<file path="src/rtl/fast_square_step_accum_pkg.sv">
// Shared fast-square definitions: step FSM encoding and sample/record sizing.
package fast_square_step_accum_pkg;

  // Baseband sample width delivered by the receive stage.
  localparam int SAMPLE_WIDTH = 16;

  // Record window length used by the controller, log2 of clk64 ticks.
  localparam int RECORD_TICKS_LOG2 = 14;

  // Samples integrated per step track the record window so a full window
  // always yields exactly one result.
  localparam int DEFAULT_SAMPLES_LOG2 = RECORD_TICKS_LOG2;

  typedef enum logic [1:0] {
    ST_IDLE  = 2'd0,
    ST_ACCUM = 2'd1,
    ST_EMIT  = 2'd2
  } step_state_e;

endpackage

</file>
<file path="src/rtl/fast_square_iq_accum.sv">
// Signed dual I/Q accumulator with clear, add and floor-mean shift-out.
// The mean outputs reflect the running sum including the sample currently
// presented, so the caller can register the result on the final-add edge.
module fast_square_iq_accum
  import fast_square_step_accum_pkg::*;
#(
  parameter int SAMPLES_LOG2 = DEFAULT_SAMPLES_LOG2
) (
  input  logic                           clock,
  input  logic                           reset,
  input  logic                           clear_i,
  input  logic                           add_i,
  input  logic signed [SAMPLE_WIDTH-1:0] i_sample_i,
  input  logic signed [SAMPLE_WIDTH-1:0] q_sample_i,
  output logic signed [SAMPLE_WIDTH-1:0] mean_i_o,
  output logic signed [SAMPLE_WIDTH-1:0] mean_q_o
);

  // Wide enough for 2^SAMPLES_LOG2 full-scale samples, so no overflow.
  localparam int ACC_WIDTH = SAMPLE_WIDTH + SAMPLES_LOG2;

  logic signed [ACC_WIDTH-1:0] acc_i_q, acc_q_q;
  logic signed [ACC_WIDTH-1:0] acc_i_d, acc_q_d;
  logic signed [ACC_WIDTH-1:0] sum_i_s, sum_q_s;

  // Sign-extend and add the presented sample; select clear/add/hold.
  always_comb begin
    sum_i_s = acc_i_q + {{SAMPLES_LOG2{i_sample_i[SAMPLE_WIDTH-1]}}, i_sample_i};
    sum_q_s = acc_q_q + {{SAMPLES_LOG2{q_sample_i[SAMPLE_WIDTH-1]}}, q_sample_i};
    if (clear_i) begin
      acc_i_d = {ACC_WIDTH{1'b0}};
      acc_q_d = {ACC_WIDTH{1'b0}};
    end else if (add_i) begin
      acc_i_d = sum_i_s;
      acc_q_d = sum_q_s;
    end else begin
      acc_i_d = acc_i_q;
      acc_q_d = acc_q_q;
    end
    // Taking the top bits is an arithmetic shift (floor); the mean of
    // int16 values always fits back into int16.
    mean_i_o = sum_i_s[SAMPLES_LOG2 +: SAMPLE_WIDTH];
    mean_q_o = sum_q_s[SAMPLES_LOG2 +: SAMPLE_WIDTH];
  end

  // Accumulator registers with synchronous active-low reset.
  always_ff @(posedge clock) begin
    if (!reset) begin
      acc_i_q <= {ACC_WIDTH{1'b0}};
      acc_q_q <= {ACC_WIDTH{1'b0}};
    end else begin
      acc_i_q <= acc_i_d;
      acc_q_q <= acc_q_d;
    end
  end

endmodule

</file>
<file path="src/rtl/fast_square_step_accum.sv">
// Per-step I/Q integrator: averages 2^SAMPLES_LOG2 strobed samples inside
// each record window and emits one tagged mean pair per frequency step.
module fast_square_step_accum
  import fast_square_step_accum_pkg::*;
#(
  parameter int SAMPLES_LOG2 = DEFAULT_SAMPLES_LOG2,
  parameter int STEP_WIDTH   = 8
) (
  input  logic                           clock,
  input  logic                           reset,
  input  logic                           enable,
  input  logic                           step_reset,
  input  logic                           step_start,
  input  logic                           record,
  input  logic                           in_strobe,
  input  logic signed [SAMPLE_WIDTH-1:0] i_in,
  input  logic signed [SAMPLE_WIDTH-1:0] q_in,
  output logic                           out_strobe,
  output logic signed [SAMPLE_WIDTH-1:0] i_out,
  output logic signed [SAMPLE_WIDTH-1:0] q_out,
  output logic [STEP_WIDTH-1:0]          step_index,
  output logic                           short_step,
  output logic                           busy
);

  localparam logic [SAMPLES_LOG2-1:0] COUNT_ZERO = {SAMPLES_LOG2{1'b0}};
  localparam logic [SAMPLES_LOG2-1:0] COUNT_ONE  = {{(SAMPLES_LOG2-1){1'b0}}, 1'b1};
  localparam logic [SAMPLES_LOG2-1:0] COUNT_LAST = {SAMPLES_LOG2{1'b1}};
  localparam logic [STEP_WIDTH-1:0]   INDEX_ZERO = {STEP_WIDTH{1'b0}};
  localparam logic [STEP_WIDTH-1:0]   INDEX_ONE  = {{(STEP_WIDTH-1){1'b0}}, 1'b1};

  step_state_e                    state_q, state_d;
  logic [SAMPLES_LOG2-1:0]        count_q, count_d;
  logic                           clear_s, add_s, emit_s, abort_s;
  logic signed [SAMPLE_WIDTH-1:0] mean_i_s, mean_q_s;
  logic                           out_strobe_q, short_step_q, busy_q, first_q;
  logic signed [SAMPLE_WIDTH-1:0] i_out_q, q_out_q;
  logic [STEP_WIDTH-1:0]          step_index_q;

  fast_square_iq_accum #(
    .SAMPLES_LOG2 (SAMPLES_LOG2)
  ) u_iq_accum (
    .clock      (clock),
    .reset      (reset),
    .clear_i    (clear_s),
    .add_i      (add_s),
    .i_sample_i (i_in),
    .q_sample_i (q_in),
    .mean_i_o   (mean_i_s),
    .mean_q_o   (mean_q_s)
  );

  // Next-state decode; enable low freezes IDLE/ACCUM, EMIT always lasts one cycle.
  always_comb begin
    state_d = state_q;
    count_d = count_q;
    clear_s = 1'b0;
    add_s   = 1'b0;
    emit_s  = 1'b0;
    abort_s = 1'b0;
    case (state_q)
      ST_IDLE: begin
        if (enable && step_start) begin
          clear_s = 1'b1;
          count_d = COUNT_ZERO;
          state_d = ST_ACCUM;
        end else begin
          state_d = ST_IDLE;
        end
      end
      ST_ACCUM: begin
        if (!enable) begin
          state_d = ST_ACCUM;
        end else if (step_start) begin
          // Restart beats any coincident sample.
          clear_s = 1'b1;
          abort_s = 1'b1;
          count_d = COUNT_ZERO;
        end else if (!record) begin
          if (count_q != COUNT_ZERO) begin
            abort_s = 1'b1;
            count_d = COUNT_ZERO;
            state_d = ST_IDLE;
          end else begin
            state_d = ST_ACCUM;
          end
        end else if (in_strobe) begin
          add_s = 1'b1;
          if (count_q == COUNT_LAST) begin
            emit_s  = 1'b1;
            count_d = COUNT_ZERO;
            state_d = ST_EMIT;
          end else begin
            count_d = count_q + COUNT_ONE;
          end
        end else begin
          state_d = ST_ACCUM;
        end
      end
      ST_EMIT: begin
        if (enable && step_start) begin
          clear_s = 1'b1;
          count_d = COUNT_ZERO;
          state_d = ST_ACCUM;
        end else begin
          state_d = ST_IDLE;
        end
      end
      default: begin
        count_d = COUNT_ZERO;
        state_d = ST_IDLE;
      end
    endcase
  end

  // State, counter and registered outputs; results latch on the Nth-sample edge.
  always_ff @(posedge clock) begin
    if (!reset) begin
      state_q      <= ST_IDLE;
      count_q      <= COUNT_ZERO;
      out_strobe_q <= 1'b0;
      i_out_q      <= {SAMPLE_WIDTH{1'b0}};
      q_out_q      <= {SAMPLE_WIDTH{1'b0}};
      step_index_q <= INDEX_ZERO;
      short_step_q <= 1'b0;
      busy_q       <= 1'b0;
      first_q      <= 1'b1;
    end else begin
      state_q      <= state_d;
      count_q      <= count_d;
      out_strobe_q <= emit_s;
      busy_q       <= (state_d != ST_IDLE);
      if (abort_s) begin
        short_step_q <= 1'b1;
      end else begin
        short_step_q <= short_step_q;
      end
      if (emit_s) begin
        i_out_q <= mean_i_s;
        q_out_q <= mean_q_s;
        if (step_reset || first_q) begin
          step_index_q <= INDEX_ZERO;
          first_q      <= 1'b0;
        end else begin
          step_index_q <= step_index_q + INDEX_ONE;
        end
      end else if (step_reset) begin
        step_index_q <= INDEX_ZERO;
        first_q      <= 1'b1;
      end else begin
        step_index_q <= step_index_q;
      end
    end
  end

  assign out_strobe = out_strobe_q;
  assign i_out      = i_out_q;
  assign q_out      = q_out_q;
  assign step_index = step_index_q;
  assign short_step = short_step_q;
  assign busy       = busy_q;

endmodule

</file>
<file path="config.mk">
export PLATFORM = ihp-sg13g2
export DESIGN_NAME = fast_square_step_accum
export DESIGN_NICKNAME = d
export VERILOG_FILES = /design/src/rtl/fast_square_step_accum_pkg.sv /design/src/rtl/fast_square_iq_accum.sv /design/src/rtl/fast_square_step_accum.sv
export SDC_FILE = /design/constraint.sdc
export NUM_CORES = 1
export LEC_CHECK = 0
export ABC_CLOCK_PERIOD_IN_PS = 3900
export BUFFER_PORTS_ARGS = -buffer_cell sg13g2_buf_2
export CORE_MARGIN = 22
export CORE_UTILIZATION = 60
export CTS_CLUSTER_SIZE = 7
export DETAILED_ROUTE_END_ITERATION = 8
export PLACE_DENSITY = 0.82
export SYNTH_ARGS = -nofsm -noshare
export SYNTH_HDL_FRONTEND = slang
export SYNTH_SLANG_ARGS = --single-unit
</file>
<file path="constraint.sdc">
create_clock -name clock -period 3.9 [get_ports clock]
set_input_delay 0.39 -clock clock [delete_from_list [all_inputs] [get_ports clock]]
set_output_delay 0.39 -clock clock [all_outputs]
set_load 0.02 [all_outputs]
</file>
==> results of run 1 <==
## power by group
| part | switching [mW] | internal, mW | total, mW |
|---|---|---|---|
| sequential | 0.00408 | 1.66 | 1.66 |
| clock | 0.484 | 1.22 | 1.70 |
| combinational | 0.0951 | 0.0499 | 0.145 |
## metal layers
| metal | wire, um | GRT usage [%] | part of all wire [%] | vias to the layer above |
|---|---|---|---|---|
| Metal1 | - | - | - | 3986 |
| Metal2 | 15320 | 24.96 | 54 | 3318 |
| Metal3 | 12030 | 14.30 | 42 | 217 |
| Metal4 | 981 | 0.1342 | 3.5 | 4 |
| Metal5 | 9 | 0 | 0.032 | - |
## cells by family after synthesis
logic type      count (synthesis)  synth area share [%]
compound gates                185                 12.34
xor+xnor                      100                 9.797
buf+inv                       115                 5.915
flops                         119                 39.35
mux                            20                 2.486
other cells                     1               0.04899
simple gates                  510                 30.07
## path summary, 6_finish.rpt
path	startpoint	end	slack, ps	depth (start not counted)
setup / recovery	u_iq_accum.acc_i_q[1]$_SDFFE_PP0P_	u_iq_accum.acc_i_q[29]$_SDFFE_PP0P_	1730	11
hold reg to reg	i_out[7]$_SDFFE_PN0P_	i_out[7]$_SDFFE_PN0P_	290	2
setup reg to reg	u_iq_accum.acc_i_q[1]$_SDFFE_PP0P_	u_iq_accum.acc_i_q[29]$_SDFFE_PP0P_	1730	11
hold / removal	reset	first_q$_SDFFE_PN1P_	210	2
## worst reg2reg max path, delay by kind of cell (launching register included)
| kind | cells | stage delay, ps |
|---|---|---|
| compound gates | 7 | 1090 |
| buf+inv | 1 | 210 |
| flops | 1 | 210 |
| mux | 1 | 170 |
| simple gates | 2 | 380 |
## flip-flops by register name, indices dropped and copies added, names as in the netlist
name	count
u_iq_accum.acc_i_q	30
u_iq_accum.acc_q_q	30
i_out	16
q_out	16
count_q	14
step_index	8
busy	1
first_q	1
out_strobe	1
short_step	1
state_q	1
## metrics by stage
stage	cells	power [mW]	instance area, sq um
final	1277	3.514	17640
after floorplan	1168	1.777	15670
after global routing	1277	3.614	17640
after global placement	1219	1.814	16090
after detailed placement	1219	1.817	16090
after CTS	1277	3.527	17640
## final cells by class
type                       instances  area [sq um]
clock buffer                      49          1504
fill                            1191          6682
timing repair buffer             133          1112
tie                              119         863.7
clock inverter                     9         48.99
multi-input combinational        815          8103
inverter                          33         181.4
sequential                       119          5830
## cells in the final DEF (no fill, tap or decap), types with 33 or more instances in the layout
cell        n
xor2_1     33
inv_1      41
buf_1      52
and2_1     41
nor2_1    150
buf_8      33
a21oi_1    71
buf_2      81
dfrbpq_1  119
nand3_1    60
nand2_1   102
xnor2_1    67
o21ai_1    66
tiehi     119
==> impl_metrics.csv, run 1 <==
group,metric,value,unit
sta,final_hold_viol_count,0,
worst_setup_path,cp.required,4150,ps
worst_setup_path,cp_max_fo,8,
final_layout,synthToLayoutAreaGrowth,19.08,%
placement,gp_congestion,0.5019,
sta,tightest_slew,369.5,ps
sta,slew_violations,0,
routing,routedWlPerCell,22.19,um
synth,syn-cell-area,14820,sq um
routing,route.detailed.drc,0,
placement,io_buffers,81,
sta,worst_slack,1731,ps
run_status,run_status,"finished, violations left",
final_layout,insertedDiodeCount,0,
synth,netlist.area_leader.share,39.35,%
worst_setup_path,path_buf_inv,1,
sta,period_minus_slack,2169,ps
global_route,overflow,0,
die,taps,0,
synth,ys.flop_type,"dfrbpq_1",
sta,finalSetupViolations,0,
synth,synthCells,1050,
synth,ys_ff_latch,119,
pwr,max-vdd-ir-drop,5487,uV
worst_setup_path,arrival,2410,ps
sta,post-route-period-util,55.61,%
sta,rsz0062_at_grt,"false",
pwr,leakage,514.2,nW
final_layout,nets,1309,
synth,synth_top_area_cell,"dfrbpq_1",
global_route,grt_pass1_wl,45.23,mm
run_status,violations,"fanout limit",
routing,ant_nets,0,
global_route,grt_max_degree,17,
worst_setup_path,max_stage_delay,270,ps
sta,fmax,461.1,MHz
clock_tree,cts_setup_buffers,0,
clock_tree,cts_resized,0,
placement,pre_cts_ws,1512,ps
clock_tree,cts.reportedPaths.clkPinSlew,20,ps
die,floorplan.rows,41,
routing,via_per_inst,5.893,
die,io_pins,82,
clock_tree,htreeDepth,5,
routing,vias,7525,
routing,drt_iter0_markers,349,
pwr,power_density,199.1,nW/um^2
die,start_util,60.91,%
clock_tree,cts_root_buf,"buf_8",
synth,synth_area_leaders,"dfrbpq_1 (39%), nor2_1 (7.3%), xnor2_1 (6.6%), nand2_1 (5.0%), a21oi_1 (4.3%)",
sta,clock_skew,7.511,ps
sta,fin_hold_ws,205.6,ps
run,maxCapViolCount,0,
clock_tree,cts_tree,"done",
clock_tree,cts_hold_buf,0,
worst_setup_path,startpoint_type,"flop",
worst_setup_path,path_class,"reg -> reg",
worst_setup_path,crit_family,"compound AO/OA/AOI/OAI gates",
synth,ys_types,35,
routing,wl,28.34,mm
global_route,grt_pass1_vias,7396,
global_route,grt_use_total,9.541,%
synth,synth.top_cells.by_count,"nor2_1 (150), dfrbpq_1 (119), nand2_1 (102)",
clock_tree,clock_sinks,119,
synth,syn_avg_cell_area,14.11,sq um
synth,yosysSeqAreaShare,39.35,%
min_path,hold_class,"in -> reg",
die,dieHeight,201.1,um
clock_tree,clock_path_buffers,3,
sta,tns,0,ps
sta,relSlewSlack,85.26,%
routing,firstDrtPassIters,5,
sta,drv_fanout,1,
worst_setup_path,cp_common_cell,"o21ai_1",
die,die_area,40460,sq um
worst_setup_path,worstSetupEndpointType,"flop",
final_layout,drive_gt1_share,10.96,%
synth,yosys.cell_count.top_type,"nor2_1",
placement,dp_hpwl,21.44,mm
die,fp.coreArea,24330,sq um
global_route,antenna_found_initial,0,
die,die_w,201.1,um
worst_setup_path,cp_cell_sequence,"a22oi_1 > o21ai_1 > a22oi_1 > or4_1 > a21oi_1 > a221oi_1 > buf_1 > o21ai_1 > nand3_1 > o21ai_1 > mux2_1",
final_layout,post-route-util,72.53,%
worst_setup_path,crit_slowest_cell,"or4_1",
synth,yosysWarnings,1,
clock_tree,insertion_delay,370,ps
clock_tree,numCtsBuffers,49,
(Power assumes the default switching activity.)
==> run 2: changes to the inputs <==
ABC_CLOCK_PERIOD_IN_PS = 2200   (was 3900)
clock period = 2.2 ns   (was 3.9 ns; I/O delays follow)
==> run 2 against run 1 <==
Effect of this change:
- the run still ends with fanout limit unresolved
- total power is 78% higher
- register-to-register slack worse by 1600 ps
- hold slack worse by 130 ps
- critical path type unchanged
- die area stayed put
- core utilization is 0.43 points higher
==> impl_metrics.csv, run 2 (synthesized netlist as in run 1, its figures left out) <==
group,metric,value,unit
global_route,grt_pass1_wl,46.09,mm
min_path,hold_path_end,"first_q$_SDFFE_PN1P_",
worst_setup_path,worstRegToRegCells,11,
routing,route.detailed.drc,0,
routing,vias,7666,
placement,placed_area,16180,sq um
sta,slew_violations,0,
global_route,grt_pass1_vias,7585,
final_layout,design_area,17750,sq um
min_path,worst_hold_path.num_cells,3,
sta,post-route-period-util,92.33,%
routing,drt_iter0_markers,421,
worst_setup_path,path_class,"reg -> reg",
clock_tree,clock_sinks,119,
run,maxCapViolCount,0,
die,fp.coreArea,24330,sq um
clock_tree,cts.reportedPaths.clkPinSlew,20,ps
worst_setup_path,r2r_slack,170,ps
sta,tightest_slew,317.0,ps
run_status,violations,"fanout limit",
final_layout,nets,1323,
worst_setup_path,worstSetupEndpointType,"flop",
routing,route.layer.metal2.wl,15.80,mm
placement,gp_congestion,0.5041,
clock_tree,htreeDepth,5,
clock_tree,clock_path_buffers,3,
routing,wl,28.77,mm
worst_setup_path,cp.required,2440,ps
pwr,leakage,506.7,nW
global_route,overflow,0,
worst_setup_path,arrival,2270,ps
min_path,hold_class,"in -> reg",
die,dieHeight,201.1,um
routing,metal4_length,1.060,mm
final_layout,multiInputGateArea,8103,sq um
routing,routedWlPerCell,22.29,um
worst_setup_path,r2r_end,"i_out[3]$_SDFFE_PN0P_",
sta,tns,0,ps
die,io_pins,82,
routing,ant_nets,0,
placement,dp_hpwl,21.74,mm
global_route,antenna_found_initial,0,
final_layout,synthToLayoutAreaGrowth,19.78,%
worst_setup_path,cp_max_fo,5,
clock_tree,cts_root_buf,"buf_8",
final_layout,insertedDiodeCount,0,
sta,clock_skew,10.68,ps
final_layout,drive_gt1_share,10.92,%
run_status,run_status,"finished, violations left",
sta,drv_fanout,1,
sta,fmax,492.3,MHz
global_route,grt_use_total,9.668,%
sta,rsz0062_at_grt,"false",
die,die_w,201.1,um
clock_tree,cts_hold_buf,0,
pwr,max-vdd-ir-drop,5045,uV
final_layout,post-route-util,72.95,%
final_layout,reg_top3,"u_iq_accum.acc_i_q (30), u_iq_accum.acc_q_q (30)",
final_layout,stdcell_count,1291,
final_layout,final_cell_mix,"nor2_1 (150), dfrbpq_1 (119), tiehi (119)",
die,taps,0,
sta,period_minus_slack,2031,ps
sta,finalSetupViolations,0,
clock_tree,insertion_delay,370,ps
routing,via_per_inst,5.938,
final_layout,register_area,5830,sq um
sta,final_hold_viol_count,0,
routing,firstDrtPassIters,4,
routing,wl_metal3,11.90,mm
die,die_area,40460,sq um
sta,fin_hold_ws,75.41,ps
min_path,min_from,"step_reset",
sta,relSlewSlack,87.36,%
placement,place_inst,1231,
clock_tree,cts_resized,0,
clock_tree,cts_tree,"done",
pwr,power_density,351.6,nW/um^2
die,start_util,60.91,%
final_layout,final_common_cell,"nor2_1",
placement,io_buffers,81,
global_route,grt_max_degree,17,
die,floorplan.rows,41,
clock_tree,numCtsBuffers,49,
final_layout,n_fill_cell,1179,
worst_setup_path,startpoint_type,"flop",
worst_setup_path,rr_startpoint,"u_iq_accum.acc_i_q[6]$_SDFFE_PP0P_",
## run 2: cell count changes in the layout (fill, tap and decap cells not counted), sizes merged
cell	before	now
buf	182	196
## run 2: how the worst max path moves through the flow
stage | startpoint | end | slack [ps] | depth (start not counted)
after detailed placement | q_in[1] | u_iq_accum.acc_q_q[28]$_SDFFE_PP0P_ | 90 | 11
after global routing | u_iq_accum.acc_q_q[9]$_SDFFE_PP0P_ | u_iq_accum.acc_q_q[27]$_SDFFE_PP0P_ | 4 | 11
after CTS | u_iq_accum.acc_q_q[1]$_SDFFE_PP0P_ | q_out[10]$_SDFFE_PN0P_ | 170 | 10
after global placement | q_in[1] | u_iq_accum.acc_q_q[28]$_SDFFE_PP0P_ | 140 | 11
final | u_iq_accum.acc_i_q[6]$_SDFFE_PP0P_ | i_out[3]$_SDFFE_PN0P_ | 170 | 11
after floorplan | i_in[1] | u_iq_accum.acc_i_q[29]$_SDFFE_PP0P_ | 400 | 12
## run 2: cell type report
type | instances | share of cell area, %
clock inverter | 9 | 0.2760
timing repair buffer | 147 | 6.850
clock buffer | 49 | 8.476
sequential | 119 | 32.85
tie | 119 | 4.867
multi-input combinational | 815 | 45.66
inverter | 33 | 1.022
## run 2: metrics by stage
step	power (mW)	setup WS (ps)
after floorplan	3.149	397.3
after global placement	3.217	140.6
after detailed placement	3.222	94.59
after CTS	6.255	170.1
after global routing	6.420	3.762
final	6.240	168.6
## run 2: critical path, cell delays in order (launching register included)
cell      delay (ps)
dfrbpq_1         210
a22oi_1          140
nand3b_1         110
a22oi_1          130
or4_1            140
a21oi_1          120
a221oi_1         330
buf_1            230
mux2_1           210
xnor2_1          100
nand2_1           80
a21oi_1           90
## run 2: what timing repair did
item / 4_1_cts / 5_1_grt
endpoints found under the hold margin: 0 / 0
setup endpoints to repair: 0 / 7
setup buffers: 0 / 2
## run 2: where the power goes
| group | switching, mW | internal [mW] |
|---|---|---|
| clock network | 0.867 | 2.16 |
| registers | 0.00690 | 2.94 |
| logic | 0.171 | 0.0898 |
| total | 1.04 | 5.19 |
## run 2: per-layer routing
metal / global-route usage (%) / vias to the layer above / share of wire [%]
Metal1: - / 4021 / -
Metal2: 25.61 / 3432 / 55
Metal3: 14.29 / 210 / 41
Metal4: 0.08947 / 3 / 3.7
Metal5: 0 / - / 0.052
==> run 3: changes to the inputs <==
==> constraint.sdc (replaced) <==
create_clock -name clock -period 2.2 [get_ports clock]
set_input_delay 0.11 -clock clock [delete_from_list [all_inputs] [get_ports clock]]
set_output_delay 0.11 -clock clock [all_outputs]
set_load 0.02 [all_outputs]
==> run 3 against run 2 <==
Effect of this change:
- the run still ends with fanout limit unresolved
- critical path depth unchanged
- non-clock buffer count increased by 11
- cell count increased by 0.85%
- clock skew decreased by 1.5 ps
==> impl_metrics.csv, run 3 (synthesized netlist as in run 1, its figures left out) <==
group,metric,value,unit
sta,fmax,491.3,MHz
final_layout,final_common_cell,"nor2_1",
worst_setup_path,r2r_end,"i_out[10]$_SDFFE_PN0P_",
min_path,hold_path_end,"state_q[0]$_SDFF_PN0_",
routing,metal4_length,1.197,mm
global_route,grt_pass1_vias,7468,
sta,final_hold_viol_count,0,
routing,vias,7650,
placement,gp_congestion,0.4945,
die,io_pins,82,
global_route,grt_pass1_wl,45.48,mm
worst_setup_path,crit_slowest_cell,"a221oi_1",
final_layout,synthToLayoutAreaGrowth,20.81,%
routing,via_per_inst,5.876,
sta,slew_violations,0,
worst_setup_path,path_class,"reg -> reg",
worst_setup_path,startpoint_type,"flop",
sta,tns,0,ps
worst_setup_path,worstRegToRegCells,11,
clock_tree,clock_path_buffers,3,
clock_tree,cts_tree,"done",
placement,dp_hpwl,21.90,mm
worst_setup_path,cp.required,2430,ps
worst_setup_path,cp_max_fo,6,
pwr,power,6.240,mW
routing,routedWlPerCell,22.07,um
worst_setup_path,max_stage_delay,320,ps
sta,relSlewSlack,82.77,%
routing,route.layer.metal2.wl,15.58,mm
final_layout,stdcell_count,1302,
final_layout,post-route-util,73.58,%
pwr,max-vdd-ir-drop,8991,uV
routing,top_layer,"Metal5",
clock_tree,clock_sinks,119,
final_layout,insertedDiodeCount,0,
routing,wl_metal3,11.92,mm
worst_setup_path,worstSetupEndpointType,"flop",
pwr,power_density,348.6,nW/um^2
routing,wl,28.73,mm
final_layout,reg_top3,"u_iq_accum.acc_i_q (30), u_iq_accum.acc_q_q (30)",
sta,fin_hold_ws,46.87,ps
routing,route.detailed.drc,0,
min_path,hold_class,"in -> reg",
pwr,leakage,507.6,nW
clock_tree,htreeDepth,5,
die,dieHeight,201.1,um
routing,firstDrtPassIters,5,
min_path,min_from,"step_start",
global_route,antenna_found_initial,0,
sta,drv_fanout,1,
die,die_area,40460,sq um
placement,io_buffers,81,
die,taps,0,
final_layout,final_cell_mix,"nor2_1 (150), dfrbpq_1 (119), tiehi (119)",
sta,tightest_slew,432.0,ps
worst_setup_path,arrival,2270,ps
global_route,grt_use_total,9.621,%
clock_tree,cts.reportedPaths.clkPinSlew,20,ps
final_layout,nets,1334,
worst_setup_path,cp_cell_sequence,"nand2_1 > a21oi_1 > nand2_1 > a221oi_1 > nand3_1 > nand2_1 > buf_1 > mux2_1 > xnor2_1 > nand2_1 > a21oi_1",
clock_tree,numCtsBuffers,49,
run_status,run_status,"finished, violations left",
clock_tree,insertion_delay,370,ps
final_layout,n_fill_cell,1139,
routing,ant_nets,0,
worst_setup_path,r2r_slack,160,ps
die,start_util,60.91,%
min_path,worst_hold_path.num_cells,3,
sta,post-route-period-util,92.52,%
final_layout,drive_gt1_share,11.14,%
run_status,violations,"fanout limit",
worst_setup_path,path_buf_inv,1,
global_route,grt_max_degree,17,
run,maxCapViolCount,0,
sta,period_minus_slack,2035,ps
global_route,overflow,0,
sta,clock_skew,9.204,ps
die,floorplan.rows,41,
worst_setup_path,rr_startpoint,"u_iq_accum.acc_i_q[8]$_SDFFE_PP0P_",
sta,finalSetupViolations,0,
routing,drt_iter0_markers,464,
worst_setup_path,cp_common_cell,"nand2_1",
worst_setup_path,cp.depth,11,
worst_setup_path,crit_family,"simple AND/OR/NAND/NOR gates",
clock_tree,cts_root_buf,"buf_8",
die,fp.coreArea,24330,sq um
die,die_w,201.1,um
clock_tree,cts_resized,0,
placement,place_inst,1232,
[run 3: worst register-to-register path: stages, from the launching register on]
cell,delay [ps]
dfrbpq_1,240
nand2_1,120
a21oi_1,130
nand2_1,100
a221oi_1,320
nand3_1,170
nand2_1,160
buf_1,160
mux2_1,200
xnor2_1,110
nand2_1,90
a21oi_1,100
[run 3: cell type report]
class                   instances  area (sq um)  area share [%]
clock buffers                  49          1504           8.403
clock inverters                 9         48.99          0.2737
inverters                      33         181.4           1.014
multi-input cells             815          8103           45.27
flip-flops and latches        119          5830           32.57
tie cells                     119         863.7           4.825
repair buffers                158          1368           7.643
[run 3: what timing repair did]
| action | in CTS | in global routing |
|---|---|---|
| hold buffers | 5 | 0 |
| setup buffers | 0 | 7 |
| endpoints found under the setup margin | 0 | 14 |
| hold endpoints to repair | 3 | 0 |
[run 3: how the worst max path moves through the flow]
| stage | from | end |
|---|---|---|
| floorplan | u_iq_accum.acc_i_q[1]$_SDFFE_PP0P_ | u_iq_accum.acc_i_q[29]$_SDFFE_PP0P_ |
| global placement | q_in[1] | u_iq_accum.acc_q_q[28]$_SDFFE_PP0P_ |
| detailed placement | u_iq_accum.acc_q_q[0]$_SDFFE_PP0P_ | u_iq_accum.acc_q_q[28]$_SDFFE_PP0P_ |
| CTS | u_iq_accum.acc_q_q[0]$_SDFFE_PP0P_ | u_iq_accum.acc_q_q[24]$_SDFFE_PP0P_ |
| global route | u_iq_accum.acc_q_q[1]$_SDFFE_PP0P_ | q_out[15]$_SDFFE_PN0P_ |
| finish | u_iq_accum.acc_i_q[8]$_SDFFE_PP0P_ | i_out[10]$_SDFFE_PN0P_ |
[run 3: power breakdown]
part	switching [mW]	total [mW]	internal (mW)
sequential	0.00662	2.95	2.94
combinational	0.171	0.267	0.0950
clock	0.861	3.02	2.16
[run 3: metrics by stage]
stage | area (sq um) | setup slack, ps
floorplan | 15670 | 417.6
global placement | 16210 | 197.6
detailed placement | 16210 | 160.0
CTS | 17840 | 131.2
global route | 17900 | -5.542
finish | 17900 | 164.6
[run 3: metal layers]
metal   track usage, %  up-vias
Metal4          0.1118        6
Metal1               -     4039
Metal3           14.16      242
Metal5               0        -
Metal2           25.54     3363
